$ cat src/rtl/mmio_timer.sv
// mmio_timer: memory-mapped countdown timer with prescaler, auto-reload and level interrupt
module mmio_timer #(
    parameter int CNT_W    = 32,
    parameter int PRESCALE = 1
) (
    input  logic        clk,
    input  logic        rst,
    input  logic        sel,
    input  logic [31:0] addr,
    input  logic [31:0] din,
    input  logic [3:0]  be,
    input  logic        wren,
    output logic [31:0] dout,
    output logic        irq
);
    localparam int PW = PRESCALE > 1 ? $clog2(PRESCALE) : 1;
    typedef enum logic [1:0] {IDLE, LOAD, RUN, HOLD} state_t;
    state_t state, state_nx;
    logic en, auto_rl, ie, done;
    logic [CNT_W-1:0] preset, count;
    logic [PW-1:0] presc;
    logic wr, ctrl_wr, en_rise, en_fall, tick, expire;
    logic [31:0] preset_wr;
    logic unused_addr;
    assign unused_addr = ^{addr[31:4], addr[1:0]};
    assign wr      = sel & wren;
    assign ctrl_wr = wr & (addr[3:2] == 2'd0) & be[0];
    assign en_rise = ctrl_wr & din[0] & ~en;
    assign en_fall = ctrl_wr & ~din[0] & en;
    assign tick    = (state == RUN) && (presc == PW'(PRESCALE - 1));
    assign expire  = tick && (count == '0);
    assign irq     = done & ie;
    always_comb begin
        state_nx = en_fall ? IDLE :
                   ((state == IDLE || state == HOLD) && en_rise) ? LOAD :
                   (state == LOAD) ? RUN :
                   (expire && !auto_rl) ? HOLD : state;
    end
    always_comb begin
        preset_wr = 32'(preset);
        for (int i = 0; i < 4; i++)
            if (be[i]) preset_wr[8*i +: 8] = din[8*i +: 8];
    end
    always_comb begin
        dout = !sel ? 32'h0 :
               (addr[3:2] == 2'd0) ? {29'h0, ie, auto_rl, en} :
               (addr[3:2] == 2'd1) ? 32'(preset) :
               (addr[3:2] == 2'd2) ? 32'(count) : {31'h0, done};
    end
    always_ff @(posedge clk or negedge rst) begin
        if (!rst) begin
            state   <= IDLE;
            en      <= 1'b0;
            auto_rl <= 1'b0;
            ie      <= 1'b0;
            done    <= 1'b0;
            preset  <= '0;
            count   <= '0;
            presc   <= '0;
        end else begin
            state <= state_nx;
            if (ctrl_wr) begin
                en      <= din[0];
                auto_rl <= din[1];
                ie      <= din[2];
            end
            // a one-shot expiry retires EN even if software rewrites EN=1 that cycle
            if (expire && !auto_rl) en <= 1'b0;
            if (wr && addr[3:2] == 2'd1) preset <= CNT_W'(preset_wr);
            if (wr && addr[3:2] == 2'd3 && be[0] && din[0]) done <= 1'b0;
            if (expire) done <= 1'b1;
            if (!en_fall) begin
                if (state == LOAD) begin
                    count <= preset;
                    presc <= '0;
                end else if (state == RUN) begin
                    presc <= tick ? '0 : presc + 1'b1;
                    if (tick) count <= (count != '0) ? count - 1'b1 : auto_rl ? preset : count;
                end
            end
        end
    end
endmodule

$ cat config.mk
export PLATFORM = ihp-sg13g2
export DESIGN_NAME = mmio_timer
export DESIGN_NICKNAME = d
export VERILOG_FILES = /design/src/rtl/mmio_timer.sv
export SDC_FILE = /design/constraint.sdc
export NUM_CORES = 1
export LEC_CHECK = 0
export ABC_AREA = 1
export ABC_CLOCK_PERIOD_IN_PS = 4000
export BUFFER_PORTS_ARGS = -buffer_cell sg13g2_buf_2
export CAP_MARGIN = 5
export CORE_UTILIZATION = 60
export DETAILED_ROUTE_END_ITERATION = 12
export HOLD_SLACK_MARGIN = 0.02
export PLACE_DENSITY = 0.95
export SLEW_MARGIN = 20
export SYNTH_ARGS = -nofsm -noshare
export SYNTH_HDL_FRONTEND = slang
export SYNTH_SLANG_ARGS = --single-unit
$ cat constraint.sdc
create_clock -name clk -period 4 [get_ports clk]
set_input_delay 0 -clock clk [delete_from_list [all_inputs] [get_ports clk]]
set_output_delay 0 -clock clk [all_outputs]
set_load 0.03 [all_outputs]
==> results of run 1 <==
-- routing by layer --
layer,up-vias,routed length [um],track usage
Metal1,2210,-,-
Metal2,2067,9310,0.299
Metal3,287,7290,0.159
Metal4,2,1630,0.0117
Metal5,-,0,0
-- cell type report --
| type | instances | area share |
|---|---|---|
| inverters | 34 | 0.0192 |
| repair buffers | 164 | 0.177 |
| clock inverters | 9 | 0.00507 |
| clock buffers | 17 | 0.0406 |
| flip-flops and latches | 71 | 0.360 |
| multi-input cells | 416 | 0.398 |
-- report_power, final --
part           switching (mW)  total (mW)  internal [mW]
combinational           0.432       0.747          0.315
sequential              0.141        1.38           1.24
clock                   0.202       0.510          0.308
total                   0.775        2.63           1.86
-- metrics by stage --
step	cells	setup slack, ns	hold slack, ns	instance area (um^2)	utilization
after floorplan	557	1.74	0.0970	7880	-
after global placement	643	1.11	0.186	8530	0.681
after detailed placement	643	0.958	0.187	8530	0.681
after CTS	711	0.900	0.0466	9650	0.771
after global routing	711	0.566	0.0703	9650	0.771
final	711	0.788	0.0928	9650	0.771
-- state kept, by name, summed over array words and instances, names as in the netlist --
name,count
count,32
presc,1
done,1
en,1
state,2
preset,32
auto_rl,1
ie,1
-- how the worst min path moves through the flow --
stage | from | to | slack (ns) | depth (start not counted)
6_report | sel | auto_rl$_DFFE_PN0P_ | 0.09 | 4
5_1_grt | sel | auto_rl$_DFFE_PN0P_ | 0.07 | 4
4_1_cts | sel | auto_rl$_DFFE_PN0P_ | 0.05 | 4
3_5_place_dp | din[15] | preset[15]$_DFFE_PN0P_ | 0.19 | 3
3_3_place_gp | din[15] | preset[15]$_DFFE_PN0P_ | 0.19 | 3
2_1_floorplan | rst | auto_rl$_DFFE_PN0P_ | 0.1 | 0
-- cell usage in the layout, fill, tap and decap left out, types with 4 or more instances in the layout --
cell type      synthesis  routed
a21oi_1                8       8
a22oi_1               32      32
buf_1                 26      48
buf_2                  3      74
buf_8                  6      16
dfrbpq_1              71      71
dlygate4sd3_1          0      42
inv_1                 34      43
mux2_1                28      28
nand2_1              168     168
nand2b_1               5       5
nand3_1               72      72
nand4_1                4       4
nor2_1                48      48
nor3_1                 4       4
nor3_2                 4       4
nor4_1                 4       4
o21ai_1               14      14
xnor2_1               13      13
-- cell families after synthesis --
family,Yosys count,synth area share
XOR/XNOR,16,0.0295
multiplexers,28,0.0645
buffers and inverters,70,0.0707
AO/OA/AOI/OAI,56,0.0728
flip-flops,71,0.441
AND/OR/NAND/NOR,316,0.321
-- critical path, delay by kind of cell (launching register included) --
kind	cells	cell delay, ns
flops	1	0.22
simple gates	14	2.32
buf+inv	3	0.56
==> impl_metrics.yaml, run 1 <==
worst_setup_path:
  crit_type: "reg2reg"
  required_ns: 4.22
  max_stage_delay_ns: 0.33
  worst_setup_path_end_kind: "register"
  cp_slowest_cell: "nand4_1"
  r2r_start: "count[1]$_DFFE_PN0P_"
  r2r_end: "count[16]$_DFFE_PN0P_"
  setup.worst_path.start_class: "register"
  r2r_cells: 17
  startpoint: "count[1]$_DFFE_PN0P_"
  endpoint: "count[16]$_DFFE_PN0P_"
  worstPathCellList: "nor2_2, nand4_1, nor3_2, nand4_1, nor3_2, nand3_1, nor3_2, nand3_1, nor3_2, nand3_1, nand2_1, nand2_1, buf_1, buf_1, buf_1, nand3_1, nand2_1"
  worstPathArrival_ns: 3.43
  rrSetupSlack_ns: 0.79
  crit_path_max_fanout: 8
power:
  vdd_drop_max_uv: 4780
  p_total_mw: 2.63
  p_per_area_nw_per_um2: 273
  p_leak_nw: 261
synth:
  yosysTopAreaCell: "dfrbpq_1"
  yosys-top-cells-count: "nand2_1 (168), nand3_1 (72), dfrbpq_1 (71)"
  synthCells: 557
  synth_most_common_cell: "nand2_1"
  synth_nets: 629
  yosysTopAreaCellShare: 0.441
  synth.top_cells.by_area: "dfrbpq_1 (44%), nand2_1 (15%), nand3_1 (8.3%), mux2_1 (6.4%), nor2_1 (4.4%)"
  netlist_area_um2: 7880
  synth_flop_cell: "dfrbpq_1"
  yosys_warnings: 1
  ys_seq_area_frac: 0.441
  ys_ff_latch: 71
  syn_area_per_cell_um2: 14.1
  ys_types: 26
route:
  vias: 4566
  first_iter_violations: 573
  wl_per_cell_um: 25.6
  wirelength_mm: 18.2
  drc: 0
  antenna_left: 0
  firstDrtPassIters: 4
  vias_per_cell: 6.42
finish:
  diodes: 0
  fin_nets: 776
  fillers: 491
  synthToLayoutAreaGrowth_pct: 22.5
  regArea_um2: 3480
  multiInputGateArea_um2: 3840
  drive_gt1_frac: 0.139
timing:
  max_freq_mhz: 311
  finalSetupTns_ns: 0
  period_minus_slack_ns: 3.21
  slew_headroom: 0.823
  worst_pin_slew_ns: 0.444
  rsz0062_at_grt: "no"
  finalClockSkew_ns: 0.00560
  fin_crit_sh: 0.803
  setup_viol: 0
  drv_fanout: 1
  hold_viol: 0
  final_max_slew_viol_count: 0
cts:
  clk-insertion-delay-late_ns: 0.34
  post-cts-setup-buffer-count: 0
  post_cts_resized: 0
  hold_buffers: 42
  cts_tree: "built"
  cts_made_buffers: 17
  clkTransAtPathRegs_ns: 0.03
  htreeDepth: 4
  clockBufferDepth: 2
  clockRootBuffer: "buf_4"
  cts_sinks: 71
placement:
  dp_hpwl_mm: 12.9
  place_congestion: 0.504
  io_buffers: 74
grt:
  grt_pass1_vias: 4411
  grt-ovfl-total: 0
  grt_antenna_before_repair: 0
  track_usage: 0.113
  grt_max_degree: 17
  grt_pass1_wl_mm: 28.8
floorplan:
  rows: 29
  fp.dieW_um: 150
  pin_count: 105
  dieArea_um2: 22400
  start_util: 0.629
  coreArea_um2: 12500
  dieHeight_um: 150
  n_tap_cell: 0
run_status:
  violations: "fanout limit"
  outcome: "finished, violations left"
hold_path:
  holdCritPathClass: "in2reg"
flow_run:
  maxCapViolations: 0
Note: power is estimated with default switching activity, not from simulation.
==> run 2: changes to the inputs <==
Settings changed: ABC_AREA 1 to 0, ABC_CLOCK_PERIOD_IN_PS 4000 to 3000, CORE_UTILIZATION 60 to 56.
Clock period 4 ns to 3 ns, I/O delays scaled along.
==> run 2 against run 1 <==
Via count is 6.2% lower; global-route usage is 1.3 points lower; worst hold slack better by 0.0052 ns; the flow still finishes with violations (fanout limit); sequential power is 28% higher.
==> impl_metrics.yaml, run 2 <==
run_status:
  outcome: "finished, violations left"
  violations: "fanout limit"
worst_setup_path:
  crit_path_max_fanout: 8
  worst_setup_path_end_kind: "register"
  worstPathArrival_ns: 2.36
  r2r_cells: 8
  r2r_start: "count[19]$_DFFE_PN0P_"
  required_ns: 3.20
  rrSetupSlack_ns: 0.85
  crit_type: "reg2reg"
  setup.worst_path.start_class: "register"
  r2r_end: "count[19]$_DFFE_PN0P_"
route:
  wirelength_mm: 17.2
  first_iter_violations: 435
  wl_per_cell_um: 27.0
  vias_per_cell: 6.73
  drc: 0
  vias: 4284
  firstDrtPassIters: 5
  antenna_left: 0
timing:
  fin_crit_sh: 0.718
  period_minus_slack_ns: 2.15
  rsz0062_at_grt: "no"
  drv_fanout: 1
  slew_headroom: 0.847
  setup_viol: 0
  worst_pin_slew_ns: 0.383
  final_max_slew_viol_count: 0
  hold_viol: 0
  finalSetupTns_ns: 0
  max_freq_mhz: 465
  finalClockSkew_ns: 0.00789
synth:
  yosysTopAreaCellShare: 0.438
  synthCells: 499
  synth_most_common_cell: "dfrbpq_1"
  syn_area_per_cell_um2: 15.9
  synth_nets: 571
  yosysTopAreaCell: "dfrbpq_1"
  yosys-top-cells-count: "dfrbpq_1 (71), a22oi_1 (52), mux2_1 (49)"
  synth_flop_cell: "dfrbpq_1"
  yosys_warnings: 1
  synth.top_cells.by_area: "dfrbpq_1 (44%), mux2_1 (11%), a22oi_1 (7.1%), o21ai_1 (4.6%), nor2b_1 (4.1%)"
  ys_types: 31
  ys_seq_area_frac: 0.438
  netlist_area_um2: 7950
  ys_ff_latch: 71
power:
  p_int_mw: 2.27
  p_comb_frac: 0.203
  seq_power_share: 0.576
  p_per_area_nw_per_um2: 319
  clkPwrFrac: 0.221
  p_leak_nw: 346
  vdd_drop_max_uv: 9160
  p_switching_mw: 0.786
  p_sw_frac: 0.258
grt:
  grt_pass1_wl_mm: 27.7
  grt-ovfl-total: 0
  grt_antenna_before_repair: 0
  track_usage: 0.0998
  grt_max_degree: 17
  grt_pass1_vias: 4261
hold_path:
  hold_start: "be[1]"
  whs_path_depth: 3
  whs_endpoint: "preset[15]$_DFFE_PN0P_"
  holdCritPathClass: "in2reg"
cts:
  cts_tree: "built"
  htreeDepth: 4
  post_cts_resized: 0
  clockBufferDepth: 2
  cts_made_buffers: 17
  cts_sinks: 71
  clockRootBuffer: "buf_4"
  clkTransAtPathRegs_ns: 0.03
  clk-insertion-delay-late_ns: 0.34
floorplan:
  pin_count: 105
  start_util: 0.572
  dieHeight_um: 154
  rows: 31
  dieArea_um2: 23800
  fp.dieW_um: 154
  n_tap_cell: 0
  coreArea_um2: 13900
finish:
  multiInputGateArea_um2: 3810
  regArea_um2: 3480
  utilization: 0.688
  drive_gt1_frac: 0.152
  synthToLayoutAreaGrowth_pct: 20.3
  layout_common_cells: "buf_2 (74), dfrbpq_1 (71), a22oi_1 (52)"
  mostFrequentLayoutCell: "buf_2"
  reg_top3: "count (32), preset (32), state (2)"
  fillers: 613
  fin_nets: 702
  diodes: 0
flow_run:
  maxCapViolations: 0
placement:
  place_congestion: 0.503
  dp_hpwl_mm: 13.0
  io_buffers: 74
-- run 2: cell count changes after synthesis, sizes merged, moves of 10 or more --
cell   delta
o21ai    +26
nor2     -30
a22oi    +20
a21o     +10
buf      +11
and2     +14
nand3    -54
nand2   -145
xnor2    -13
nor4     +13
nor2b    +34
mux2     +21
-- run 2: power by group through the flow --
stage	registers (mW)	clock network (mW)	logic, mW
after floorplan	1.69	0	0.479
after global placement	1.75	0	0.546
after detailed placement	1.77	0	0.576
after CTS	1.76	0.686	0.609
after global routing	1.78	0.729	0.677
final	1.76	0.674	0.620
-- run 2: worst max-delay path by stage --
stage	slack, ns	endpoint	cells past startpoint	start
6_report	0.85	count[19]$_DFFE_PN0P_	8	count[19]$_DFFE_PN0P_
5_1_grt	0.70	count[19]$_DFFE_PN0P_	8	count[19]$_DFFE_PN0P_
4_1_cts	0.92	count[19]$_DFFE_PN0P_	8	count[19]$_DFFE_PN0P_
3_5_place_dp	0.95	count[18]$_DFFE_PN0P_	8	count[20]$_DFFE_PN0P_
3_3_place_gp	1.06	count[18]$_DFFE_PN0P_	8	count[19]$_DFFE_PN0P_
2_1_floorplan	1.48	count[29]$_DFFE_PN0P_	8	count[19]$_DFFE_PN0P_
-- run 2: routing by layer --
metal / routed length [um] / up-vias / global-route usage
Metal3: 7160 / 214 / 0.147
Metal1: - / 2102 / -
Metal4: 1150 / 2 / 0.00618
Metal2: 8900 / 1966 / 0.260
Metal5: 2 / - / 0
-- run 2: layout make-up --
cell class                      instances  area share
Timing Repair Buffer                  159       0.170
Inverter                               38      0.0216
Sequential cell                        71       0.364
Clock inverter                          9     0.00512
Multi-Input combinational cell        343       0.399
Clock buffer                           17      0.0410
-- run 2: through the flow --
step	setup slack (ns)	instance area (um^2)	std cells	hold slack (ns)	power, mW
floorplan	1.48	7950	499	0.0970	2.17
global placement	1.06	8520	574	0.193	2.30
detailed placement	0.951	8520	574	0.193	2.34
CTS	0.924	9560	637	0.0801	3.05
global route	0.697	9560	637	0.0859	3.19
finish	0.847	9560	637	0.0980	3.05
-- run 2: critical path, cell delays in order (launching register included) --
cell      delay [ns]
dfrbpq_1        0.22
nor4_2          0.29
nand4_1         0.28
nor4_2          0.28
a21oi_1         0.35
buf_1           0.22
buf_1           0.18
nand3_1         0.08
nand4_1         0.11
-- run 2: cells by family after synthesis --
kind of cell	Yosys count	synth area share
compound gates	119	0.157
buf+inv	85	0.0824
simple gates	174	0.206
flops	71	0.438
mux	50	0.117
-- run 2: repair_timing --
action / in CTS / in global routing
hold endpoints to repair: 38 / 0
setup buffers: 0 / 0
hold buffers: 37 / 0
==> run 3: changes to the inputs <==
Settings changed: ABC_CLOCK_PERIOD_IN_PS 3000 to 2100.
Clock period 3 ns to 2.1 ns, I/O delays scaled along.
==> run 3 against run 2 <==
The run still ends with fanout limit unresolved; count of clock-buffer cells in the layout is the same; clock skew shrank 0.0051 ns; combinational power grew 46%; fmax grew 14%; global-route usage grew 0.18 points; register-to-register slack lost 0.64 ns; largest cell class unchanged; highest routed layer is now Metal4.
==> impl_metrics.yaml, run 3 (same netlist as run 2, synthesis figures left out) <==
run_status:
  outcome: "finished, violations left"
  violations: "fanout limit"
timing:
  max_freq_mhz: 529
  finalSetupTns_ns: 0
  worst_pin_slew_ns: 0.386
  slew_headroom: 0.846
  period_minus_slack_ns: 1.89
  whs_ns: 0.0830
  hold_viol: 0
  fin_crit_sh: 0.901
  final_max_slew_viol_count: 0
  setup_viol: 0
  rsz0062_at_grt: "no"
  finalClockSkew_ns: 0.00277
  drv_fanout: 1
route:
  wirelength_mm: 17.7
  vias: 4406
  first_iter_violations: 392
  firstDrtPassIters: 5
  vias_per_cell: 6.85
  antenna_left: 0
  wl_per_cell_um: 27.5
  drc: 0
finish:
  reg_top3: "count (32), preset (32), state (2)"
  fin_nets: 708
  fin_area_um2: 9640
  diodes: 0
  drive_gt1_frac: 0.156
  layout_common_cells: "buf_2 (75), dfrbpq_1 (71), a22oi_1 (52)"
  mostFrequentLayoutCell: "buf_2"
  synthToLayoutAreaGrowth_pct: 21.3
grt:
  grt-ovfl-total: 0
  grt_pass1_vias: 4173
  grt_max_degree: 17
  track_usage: 0.102
  grt_pass1_wl_mm: 27.7
  grt_antenna_before_repair: 0
cts:
  cts_sinks: 71
  clkTransAtPathRegs_ns: 0.03
  cts_made_buffers: 17
  clockBufferDepth: 2
  cts_tree: "built"
  clk-insertion-delay-late_ns: 0.34
  clockRootBuffer: "buf_4"
  htreeDepth: 4
  post_cts_resized: 0
power:
  p_leak_nw: 344
  p_per_area_nw_per_um2: 456
  p_total_mw: 4.40
  vdd_drop_max_uv: 7430
placement:
  io_buffers: 74
  dp_hpwl_mm: 13.3
  place_congestion: 0.505
  placed_area_um2: 8560
worst_setup_path:
  crit_top_cell: "buf_1"
  worstPathCellList: "nor3_2, nand3_1, nor4_1, a21oi_1, buf_1, buf_1, o21ai_1, a22oi_1"
  crit_path_max_fanout: 8
  cp_slowest_cell: "nand3_1"
  required_ns: 2.30
  max_stage_delay_ns: 0.35
  crit_type: "reg2reg"
  worst_setup_path_end_kind: "register"
  worstPathArrival_ns: 2.10
  setup.worst_path.start_class: "register"
hold_path:
  holdCritPathClass: "in2reg"
floorplan:
  coreArea_um2: 13900
  dieHeight_um: 154
  dieArea_um2: 23800
  n_tap_cell: 0
  rows: 31
  pin_count: 105
  start_util: 0.572
  fp.dieW_um: 154
flow_run:
  maxCapViolations: 0
## run 3: worst max-delay path: cells and delay by family (launching register included)
family / cells / cell delay (ns)
AOI/OAI and AO/OA: 3 / 0.39
DFF: 1 / 0.23
and+or+nand+nor: 3 / 0.83
buffers and inverters: 2 / 0.31
## run 3: cell type report
type / instances / area [um^2]
clock buffer: 17 / 392
clock inverter: 9 / 49.0
fill: 611 / 4250
inverter: 38 / 207
multi-input combinational: 343 / 3810
sequential: 71 / 3480
timing repair buffer: 165 / 1700
## run 3: what timing repair did
item,CTS,global route
setup endpoints to repair,0,8
hold endpoints to repair,39,0
hold buffers,38,0
setup buffers,0,3
## run 3: stage by stage
step / setup WS (ns) / std cells / util
after floorplan: 0.576 / 499 / -
after global placement: 0.285 / 576 / 0.616
after detailed placement: 0.199 / 576 / 0.616
after CTS: 0.159 / 640 / 0.692
after global routing: 0.120 / 643 / 0.694
final: 0.208 / 643 / 0.694
## run 3: final timing paths
kind | start | end | slack [ns] | cells after the start
max | count[0]$_DFFE_PN0P_ | count[11]$_DFFE_PN0P_ | 0.21 | 8
min | sel | state[1]$_DFFE_PN0P_ | 0.08 | 4
max reg2reg | count[0]$_DFFE_PN0P_ | count[11]$_DFFE_PN0P_ | 0.21 | 8
min reg2reg | presc$_DFFE_PN0P_ | presc$_DFFE_PN0P_ | 0.30 | 1
max in group asynchronous | rst | preset[20]$_DFFE_PN0P_ | 1.31 | 4
min in group asynchronous | rst | count[14]$_DFFE_PN0P_ | 0.23 | 2
## run 3: routing by layer
layer,vias up,GRT usage,share of wire,wire length (um)
Metal1,2117,-,-,-
Metal2,2025,0.269,0.50,8850
Metal3,264,0.149,0.42,7380
Metal4,0,0.00290,0.082,1440
Metal5,-,0,0,0
## run 3: power by group
part	switching, mW	internal (mW)
clock network	0.384	0.587
registers	0.255	2.26
logic	0.509	0.399
total	1.15	3.25
